File: config.mk
export PLATFORM = asap7
export DESIGN_NAME = idver_reader
export DESIGN_NICKNAME = d
export VERILOG_FILES = /design/src/rtl/idver_reader.sv
export SDC_FILE = /design/constraint.sdc
export NUM_CORES = 1
export LEC_CHECK = 0
export ABC_AREA = 1
export BUFFER_PORTS_ARGS = -buffer_cell BUFx4_ASAP7_75t_R
export CAP_MARGIN = 20
export CORE_MARGIN = 2.5
export CORE_UTILIZATION = 25
export CORNER = WC
export DETAILED_ROUTE_END_ITERATION = 16
export HOLD_SLACK_MARGIN = 15.0
export PLACE_DENSITY = 0.49
export SETUP_SLACK_MARGIN = 15.0
export SLEW_MARGIN = 10
export SYNTH_ARGS = -nofsm -noshare
export SYNTH_HDL_FRONTEND = slang
export SYNTH_SLANG_ARGS = --single-unit
File: constraint.sdc
# times in ps, capacitances in fF
create_clock -name CLK60MHZ -period 1000 [get_ports CLK60MHZ]
set_input_delay 150 -clock CLK60MHZ [delete_from_list [all_inputs] [get_ports CLK60MHZ]]
set_output_delay 150 -clock CLK60MHZ [all_outputs]
set_load 1 [all_outputs]
File: src/rtl/idver_reader.sv
// Reads the chip's static IDVER word: synchronizes it, waits for a run of
// identical samples, captures it and compares the ID and version halves.
module idver_reader #(
    parameter int unsigned STABLE_CNT = 4,
    parameter int unsigned TIMEOUT    = 255,
    parameter logic [31:0] EXP_IDVER  = 32'h3100_0014
) (
    input  logic        CLK60MHZ,
    input  logic        RESET,
    input  logic        CLK60MHZLOCK,
    input  logic [31:0] IDVER_IN,
    input  logic        START,
    output logic        BUSY,
    output logic        DONE,
    output logic        VALID,
    output logic [31:0] IDVAL,
    output logic        IDMATCH,
    output logic        VERMATCH,
    output logic        TIMEOUT_ERR
);

    localparam logic [3:0]  STABLE_LIM  = 4'(STABLE_CNT);
    localparam logic [15:0] TIMEOUT_LIM = 16'(TIMEOUT);

    typedef enum logic [1:0] {
        IDLE,
        SYNC,
        SAMPLE,
        FIN
    } state_t;

    state_t      state;
    logic [31:0] meta;
    logic [31:0] sync;
    logic [31:0] prev;
    logic [3:0]  scnt;
    logic [15:0] tcnt;
    logic        flush;

    logic        restart;
    logic [3:0]  scnt_next;
    logic [15:0] tcnt_next;
    logic        stable_hit;
    logic        timeout_hit;
    logic        id_eq;
    logic        ver_eq;

    // Free-running two-flop synchronizer; runs regardless of the FSM state.
    // NOTE: sequential state uses non-blocking assignments only, so every flop
    // samples the pre-edge value of every other flop.
    always_ff @(posedge CLK60MHZ or posedge RESET) begin
        if (RESET) begin
            meta <= '0;
            sync <= '0;
        end else begin
            meta <= IDVER_IN;
            sync <= meta;
        end
    end

    // Post-update counter values for the current SAMPLE edge.
    // NOTE: every signal gets a default at the top of always_comb so no path
    // leaves it unassigned and no latch is inferred.
    always_comb begin
        restart   = (sync != prev) || (scnt == 4'd0);
        scnt_next = scnt;
        if (restart) begin
            scnt_next = 4'd1;
        end else if (scnt < STABLE_LIM) begin
            scnt_next = scnt + 4'd1;
        end
        tcnt_next   = (tcnt < TIMEOUT_LIM) ? tcnt + 16'd1 : tcnt;
        stable_hit  = (scnt_next == STABLE_LIM);
        timeout_hit = (tcnt_next == TIMEOUT_LIM);
        id_eq       = (sync[31:16] == EXP_IDVER[31:16]);
        ver_eq      = (sync[15:0]  == EXP_IDVER[15:0]);
    end

    always_ff @(posedge CLK60MHZ or posedge RESET) begin
        if (RESET) begin
            state       <= IDLE;
            BUSY        <= 1'b0;
            DONE        <= 1'b0;
            VALID       <= 1'b0;
            IDVAL       <= '0;
            IDMATCH     <= 1'b0;
            VERMATCH    <= 1'b0;
            TIMEOUT_ERR <= 1'b0;
            prev        <= '0;
            scnt        <= '0;
            tcnt        <= '0;
            flush       <= 1'b0;
        end else begin
            DONE <= 1'b0;
            case (state)
                IDLE: begin
                    if (START && CLK60MHZLOCK) begin
                        state       <= SYNC;
                        BUSY        <= 1'b1;
                        VALID       <= 1'b0;
                        IDMATCH     <= 1'b0;
                        VERMATCH    <= 1'b0;
                        TIMEOUT_ERR <= 1'b0;
                        scnt        <= '0;
                        tcnt        <= '0;
                        flush       <= 1'b0;
                    end
                end

                SYNC: begin
                    if (!CLK60MHZLOCK) begin
                        state <= IDLE;
                        BUSY  <= 1'b0;
                    end else if (flush) begin
                        state <= SAMPLE;
                    end else begin
                        flush <= 1'b1;
                    end
                end

                SAMPLE: begin
                    if (!CLK60MHZLOCK) begin
                        state <= IDLE;
                        BUSY  <= 1'b0;
                    end else begin
                        tcnt <= tcnt_next;
                        scnt <= scnt_next;
                        if (restart) begin
                            prev <= sync;
                        end
                        // Stability is tested first so it wins a same-edge tie.
                        if (stable_hit) begin
                            state       <= FIN;
                            IDVAL       <= sync;
                            VALID       <= 1'b1;
                            IDMATCH     <= id_eq;
                            VERMATCH    <= ver_eq;
                            TIMEOUT_ERR <= 1'b0;
                        end else if (timeout_hit) begin
                            state       <= FIN;
                            IDVAL       <= sync;
                            VALID       <= 1'b0;
                            IDMATCH     <= 1'b0;
                            VERMATCH    <= 1'b0;
                            TIMEOUT_ERR <= 1'b1;
                        end
                    end
                end

                FIN: begin
                    state <= IDLE;
                    BUSY  <= 1'b0;
                    DONE  <= 1'b1;
                end

                default: begin
                    state <= IDLE;
                    BUSY  <= 1'b0;
                end
            endcase
        end
    end

endmodule

==> run_results.csv, run 1 <==
group,metric,value,unit
clock_tree,clk_root_buffer_cell,"BUFx4_ASAP7_75t_R",
global_route,grt_start_max_net_pins,72,
drt,total_wirelength,1822,um
min_path,min-delay-path-class,"input port to register",
setup_path,crit_path_cell_trace,"NOR2x2 > NAND2x2 > NOR2x2 > NOR2x2 > INVx2 > OAI21x1 > NOR3x1 > NAND2x2 > OAI21x1 > NAND2x2 > BUFx6f > NAND2x1 > OAI21x1",
sta,final_max_slew_viol_count,0,
clock_tree,cts_setup_buffers,0,
run_status,status,"completed",
drt,detail_route.wirelength.m2,764,um
layout,share_of_final_layout_standard_cells_stronger_than_drive_strength_1,20.54,%
synthesis,synth.largest_area_cell,"DFFASRHQNx1_ASAP7_75t_R",
layout,finish.net_count,882,
placed_design,hpwl,1348,um
synthesis,ys_top_cells_by_area,"DFFASRHQNx1_ASAP7_75t_R, NOR2x1_ASAP7_75t_R, XOR2x2_ASAP7_75t_R, OAI21x1_ASAP7_75t_R, INVx1_ASAP7_75t_R",
setup_path,critical_path_peak_fanout,34,
synthesis,yosys_register_bits,157,
clock_tree,cts_max_level,4,
synthesis,synth_cell_area,100.9,um2
clock_tree,cts_clk_pin_slew_worst_paths,23,ps
drt,vias_per_cell,5.510,
clock_tree,tritoncts.num_buffers,17,
setup_path,crit_required,1088,ps
synthesis,synthesis.yosys.warnings,1,
sta,setup_tns,0,ps
drt,remaining_drc_errors,0,
sta,worst-slew-pin-transition,258.9,ps
placed_design,gp_routability_congestion,0.5211,
drt,uppermost_layer_routed,"M5",
setup_path,cp-end-kind,"register",
floorplan,die_extent_in_x,25.09,um
floorplan,floorplan.rows,73,
synthesis,proportion_of_synthesized_chip_area_in_sequential_cells,59.00,%
drt,antenna_left,0,
global_route,first_pass_grt_wire_length,2855,um
layout,flow.area_growth_from_synthesis,21.84,%
sta,timing.final.crit_period,758.4,ps
floorplan,die_h,25.09,um
setup_path,critical_path_class,"register to register",
layout,num_antenna_cells,0,
drt,count_of_vias_placed_by_the_detailed_router,5527,
setup_path,arrival,847,ps
setup_path,cpMaxStageDelayCell,"DFFASRHQNx1_ASAP7_75t_R",
clock_tree,cts_resized,0,
sta,hold_viol_final,0,
global_route,overflow,0,
drt,m3WireLength,812,um
layout,fillCellCount,1806,
setup_path,critical-path-max-stage-delay,120,ps
clock_tree,worstSkewPairLatency,127,ps
synthesis,synth.avg_cell_area,0.1659,um2
floorplan,floorplan.die_area,629.4,um2
drt,drt_iter0_drc,177,
global_route,grt_usage,3.631,%
power_and_ir_drop,power_per_cell_area,3255,nW/um2
clock_tree,clockBufferDepth,2,
sta,fin_crit_sh,75.84,%
global_route,grt_pass1_vias,5204,
clock_tree,cts_sinks,157,
sta,fin_hold_ws,34.39,ps
power_and_ir_drop,ir_worst_vdd,0.8963,mV
floorplan,core_area,394.9,um2
flow_run,max_cap_violations,0,
placed_design,port-buffer-count,73,
drt,wire_per_inst,1.817,um
synthesis,netlist-cell-type-count,29,
sta,timing.clock.skew,7.971,ps
clock_tree,hold_buffers,0,
setup_path,timing.critical_path.from_type,"register",
drt,dr.pass1.iters,4,
power_and_ir_drop,p_leak,1193,nW
sta,rsz0062_at_grt,"false",
synthesis,yosysTopAreaCellShare,59.00,%
sta,slew_headroom,19.08,%
floorplan,boundaryPins,74,
drt,sum_of_m4_wire_segment_lengths_after_detailed_routing,148,um
sta,maxClockFrequency,1319,MHz
synthesis,netlist_instances,608,
floorplan,initial_core_util,25.55,%
sta,final-setup-viol-count,0,
clock_tree,tritoncts,"done",
-- cell type report --
class | count | area, um2 | area share [%]
Clock buffer | 25 | 4.520 | 3.677
Clock inverter | 5 | 0.3645 | 0.2966
Tap cell | 146 | 4.257 | 3.464
Inverter | 122 | 5.395 | 4.389
Timing Repair Buffer | 80 | 8.092 | 6.584
Multi-Input combinational cell | 311 | 33.90 | 27.58
Tie cell | 157 | 6.867 | 5.587
Sequential cell | 157 | 59.52 | 48.42
-- kinds of logic after synthesis --
kind of cell	synth area share, %
flops	59.00
other cells	0.04336
compound gates	10.22
xor+xnor	6.200
buf+inv	7.357
simple gates	17.18
-- synth_stat cells --
master	n
XNOR2x2_ASAP7_75t_R	1
INVx2_ASAP7_75t_R	1
INVx1_ASAP7_75t_R	121
BUFx12f_ASAP7_75t_R	3
NOR3x1_ASAP7_75t_R	4
AND2x2_ASAP7_75t_R	7
AO22x1_ASAP7_75t_R	4
AOI21x1_ASAP7_75t_R	5
AND3x1_ASAP7_75t_R	7
NAND2x2_ASAP7_75t_R	14
BUFx6f_ASAP7_75t_R	3
DFFASRHQNx1_ASAP7_75t_R	157
NOR2x2_ASAP7_75t_R	3
NAND3x1_ASAP7_75t_R	6
OR4x1_ASAP7_75t_R	7
OAI21x1_ASAP7_75t_R	49
OR3x1_ASAP7_75t_R	13
TIEHIx1_ASAP7_75t_R	1
AO21x1_ASAP7_75t_R	31
NAND2x1_ASAP7_75t_R	43
XOR2x2_ASAP7_75t_R	38
AO32x1_ASAP7_75t_R	2
NOR2x1_ASAP7_75t_R	72
OA21x2_ASAP7_75t_R	1
BUFx4f_ASAP7_75t_R	1
AOI22x1_ASAP7_75t_R	1
BUFx2_ASAP7_75t_R	10
OR5x1_ASAP7_75t_R	1
OAI22x1_ASAP7_75t_R	2
-- per-stage QoR --
stage	setup slack, ps	utilization, %	total power, mW	instances	area (um2)
finish	241.6	31.13	0.4001	1003	122.9
global route	202.9	31.13	0.4172	1003	122.9
CTS	248.0	31.13	0.4054	1003	122.9
detailed placement	254.3	29.89	0.2776	973	118.0
global placement	266.5	29.89	0.2770	973	118.0
floorplan	98.00	-	0.2625	764	107.7
-- critical path, delay by kind of cell, from the launching register on --
family          cells  cell delay (ps)
buf+inv             2              116
simple gates        8              355
flops               1              120
compound gates      3               83
-- cells in the final DEF (no fill, tap or decap), drive strengths merged --
cell type    n
NAND2       57
AO22         4
OR4          7
AO32         2
BUF        105
AND2         7
AND3         7
XNOR2        1
TIEHI      157
INV        127
AOI22        1
OR3         13
OAI22        2
NAND3        6
OR5          1
NOR3         4
AO21        31
XOR2        38
NOR2        75
OAI21       49
AOI21        5
DFFASRHQN  157
OA21         1
-- final timing paths --
| path | start | to | slack (ps) | depth (start not counted) |
|---|---|---|---|---|
| setup reg to reg | tcnt[0] | IDVAL[28] | 242 | 13 |
| min in group asynchronous | RESET | sync[31] | 68 | 2 |
| setup / recovery | tcnt[0] | IDVAL[28] | 242 | 13 |
| hold / removal | IDVER_IN[13] | meta[13] | 34 | 1 |
| max in group asynchronous | RESET | sync[14] | 709 | 3 |
| hold reg to reg | meta[9] | sync[9] | 60 | 1 |
-- per-layer routing --
layer / vias to the layer above / GRT usage (%)
M1: 2165 / -
M2: 3117 / 7.927
M3: 183 / 6.359
M4: 62 / 1.990
M5: 0 / 1.716
M6: 0 / 0
M7: - / 0
-- registers in the layout (all words and copies together) (netlist names) --
signal and cells:
prev 32, sync 32, TIMEOUT_ERR 1, BUSY 1, scnt 4, tcnt 16, flush 1, IDMATCH 1
VERMATCH 1, state 2, DONE 1, IDVAL 32, meta 32, VALID 1
-- where the power goes --
part	total [mW]	switching, mW	internal, mW
Combinational	0.111	0.0529	0.0578
Sequential	0.163	0.0195	0.143
Clock	0.126	0.0525	0.0733
Total	0.400	0.125	0.274
No activity file was read; power rests on OpenSTA's default activity.
==> run 2: changes to the inputs <==
--- a/config.mk
+++ b/config.mk
@@ -13,7 +13,7 @@
 export CORNER = WC
 export DETAILED_ROUTE_END_ITERATION = 16
 export HOLD_SLACK_MARGIN = 15.0
-export PLACE_DENSITY = 0.49
+export PLACE_DENSITY = 0.51
 export SETUP_SLACK_MARGIN = 15.0
 export SLEW_MARGIN = 10
 export SYNTH_ARGS = -nofsm -noshare
==> constraint.sdc (replaced) <==
# times in ps, capacitances in fF
create_clock -name CLK60MHZ -period 641 [get_ports CLK60MHZ]
set_input_delay 96.15 -clock CLK60MHZ [delete_from_list [all_inputs] [get_ports CLK60MHZ]]
set_output_delay 96.15 -clock CLK60MHZ [all_outputs]
set_load 1 [all_outputs]
==> run 2 against run 1 <==
Largest cell class unchanged. Clock skew about the same. Combinational power up 65%. Global-route usage increased by 0.12 points. Sequential share of layout area decreased by 2.2 points. Die area is the same. Clock power rose by 59%. Maximum frequency rose by 27%. Final cell count is 7.6% higher. Clock-buffer cell count shrank 2. Final area rose by 4.8%. Register-to-register slack got worse by 200 ps.
==> run_results.csv, run 2 (synthesis gave the netlist of run 1 again) <==
group,metric,value,unit
drt,antenna_left,0,
setup_path,cp-end-kind,"register",
layout,layout.cells.most_common_list,"DFFASRHQNx1_ASAP7_75t_R, TIEHIx1_ASAP7_75t_R, INVx1_ASAP7_75t_R",
layout,area.sequential,59.52,um2
drt,dr.pass1.iters,3,
clock_tree,cts_max_level,4,
sta,worst-slew-pin-transition,232.0,ps
global_route,grt_usage,3.756,%
setup_path,crit-reg2reg-launch,"tcnt[11]",
setup_path,r2r_slack,43,ps
setup_path,r2r.worst_path.cells,12,
layout,fillCellCount,1852,
setup_path,arrival,689,ps
setup_path,crit_required,732,ps
drt,m3WireLength,810,um
placed_design,port-buffer-count,73,
power_and_ir_drop,power_per_cell_area,4932,nW/um2
sta,fin_hold_ws,27.13,ps
floorplan,initial_core_util,25.55,%
sta,finalWorstSetupSlack,43.04,ps
floorplan,floorplan.rows,73,
clock_tree,cts_clk_pin_slew_worst_paths,25,ps
floorplan,die_extent_in_x,25.09,um
layout,finish.net_count,956,
sta,setup_tns,0,ps
drt,drt_iter0_drc,183,
sta,final_max_slew_viol_count,0,
layout,num_antenna_cells,0,
setup_path,cp-endpoint,"IDVAL[8]",
global_route,grt_start_max_net_pins,90,
global_route,first_pass_grt_wire_length,2974,um
sta,final-setup-viol-count,0,
drt,wire_per_inst,1.737,um
layout,multiInputGateArea,33.90,um2
setup_path,timing.critical_path.from_type,"register",
min_path,min-delay-path-class,"input port to asynchronous set/reset pin",
floorplan,boundaryPins,74,
drt,detail_route.wirelength.m2,837,um
drt,remaining_drc_errors,0,
setup_path,critical-path-max-stage-delay,102,ps
clock_tree,tritoncts,"done",
drt,vias_per_cell,5.496,
global_route,grt_pass1_vias,5520,
sta,slew_headroom,27.51,%
sta,hold_viol_final,0,
setup_path,crit_path_start,"tcnt[11]",
layout,share_of_final_layout_standard_cells_stronger_than_drive_strength_1,27.01,%
sta,rsz0062_at_grt,"true",
setup_path,critical_path_class,"register to register",
sta,maxClockFrequency,1672,MHz
flow_run,max_cap_violations,0,
sta,fin_crit_sh,93.29,%
power_and_ir_drop,ir_worst_vdd,1.728,mV
floorplan,die_h,25.09,um
setup_path,critical_path_peak_fanout,17,
clock_tree,tritoncts.num_buffers,17,
power_and_ir_drop,p_leak,1279,nW
drt,sum_of_m4_wire_segment_lengths_after_detailed_routing,141,um
sta,timing.clock.skew,8.007,ps
placed_design,worst_setup_slack_before_clock_tree_synthesis,27.30,ps
setup_path,crit_path_cell_trace,"NAND2x1 > NOR2x1 > NAND2x2 > NOR2x2 > XOR2x2 > NOR3x1 > NAND2x2 > OAI21x1 > NAND2x2 > BUFx5 > NAND2x1 > OAI21x1",
floorplan,core_area,394.9,um2
setup_path,end_of_the_worst_register_to_register_path,"IDVAL[8]",
clock_tree,cts_sinks,157,
floorplan,floorplan.die_area,629.4,um2
placed_design,hpwl,1377,um
placed_design,placedCellCount,982,
clock_tree,worstSkewPairLatency,128,ps
setup_path,cpMaxStageDelayCell,"DFFASRHQNx1_ASAP7_75t_R",
layout,final_cell_count_no_fill,1079,
layout,flow.area_growth_from_synthesis,27.63,%
placed_design,gp_routability_congestion,0.5305,
sta,timing.final.crit_period,598.0,ps
run_status,status,"completed",
global_route,overflow,0,
drt,total_wirelength,1874,um
clock_tree,clk_root_buffer_cell,"BUFx4_ASAP7_75t_R",
setup_path,cpMostUsedCell,"NAND2x2_ASAP7_75t_R",
clock_tree,clockBufferDepth,2,
drt,count_of_vias_placed_by_the_detailed_router,5930,
## run 2: cell types whose count changed in the layout (fill, tap and decap cells not counted)
cell	before	now
INVx6_ASAP7_75t_R	0	2
BUFx10_ASAP7_75t_R	18	17
INVx3_ASAP7_75t_R	5	8
BUFx8_ASAP7_75t_R	3	4
BUFx5_ASAP7_75t_R	1	2
INVx4_ASAP7_75t_R	1	0
BUFx2_ASAP7_75t_R	7	75
BUFx6f_ASAP7_75t_R	1	4
## run 2: through the flow
step	power (mW)	area, um2	util, %
3_3_place_gp	0.4338	118.9	30.11
6_report	0.6350	128.8	32.61
4_1_cts	0.6422	128.6	32.57
3_5_place_dp	0.4347	118.9	30.11
5_1_grt	0.6632	128.8	32.61
2_1_floorplan	0.4083	107.7	-
## run 2: timing repair
item | 4_1_cts | 5_1_grt
setup buffers | 0 | 1
resized for setup | 0 | 5
endpoints found under the setup margin | 0 | 32
hold endpoints to repair | 32 | 0
hold buffers | 64 | 0
## run 2: cell type report
| cell class | instances | share of cell area, % |
|---|---|---|
| flip-flops and latches | 157 | 46.22 |
| clock inverters | 9 | 0.5435 |
| clock buffers | 23 | 3.374 |
| well taps | 146 | 3.307 |
| tie cells | 157 | 5.333 |
| multi-input cells | 311 | 26.33 |
| repair buffers | 154 | 10.68 |
| inverters | 122 | 4.212 |
## run 2: power breakdown
part           internal, mW  switching, mW
clock network         0.113         0.0862
registers             0.223         0.0293
logic                0.0962         0.0858
total                 0.432          0.201
## run 2: worst min path at each step
stage / startpoint / to / slack, ps / cells after the start
5_1_grt: IDVER_IN[7] / meta[7] / 20 / 3
4_1_cts: IDVER_IN[31] / meta[31] / 24 / 3
2_1_floorplan: meta[0] / sync[0] / 67 / 1
3_5_place_dp: meta[4] / sync[4] / 68 / 1
3_3_place_gp: meta[4] / sync[4] / 68 / 1
6_report: RESET / meta[29] / 27 / 2
## run 2: worst max-delay path, delay by kind of cell, from the launching register on
family | cells | cell delay (ps)
buffers and inverters | 1 | 64
xor gates and xnor gates | 1 | 65
AOI/OAI and AO/OA | 2 | 50
DFF | 1 | 102
and+or+nand+nor | 8 | 270
## run 2: layer usage
| metal | share of wire [%] | up-vias | global-route usage (%) |
|---|---|---|---|
| M7 | 0 | - | 0 |
| M3 | 43 | 168 | 6.309 |
| M4 | 7.5 | 56 | 1.881 |
| M1 | - | 2315 | - |
| M2 | 45 | 3391 | 8.730 |
| M5 | 4.5 | 0 | 1.722 |
| M6 | 0 | 0 | 0 |
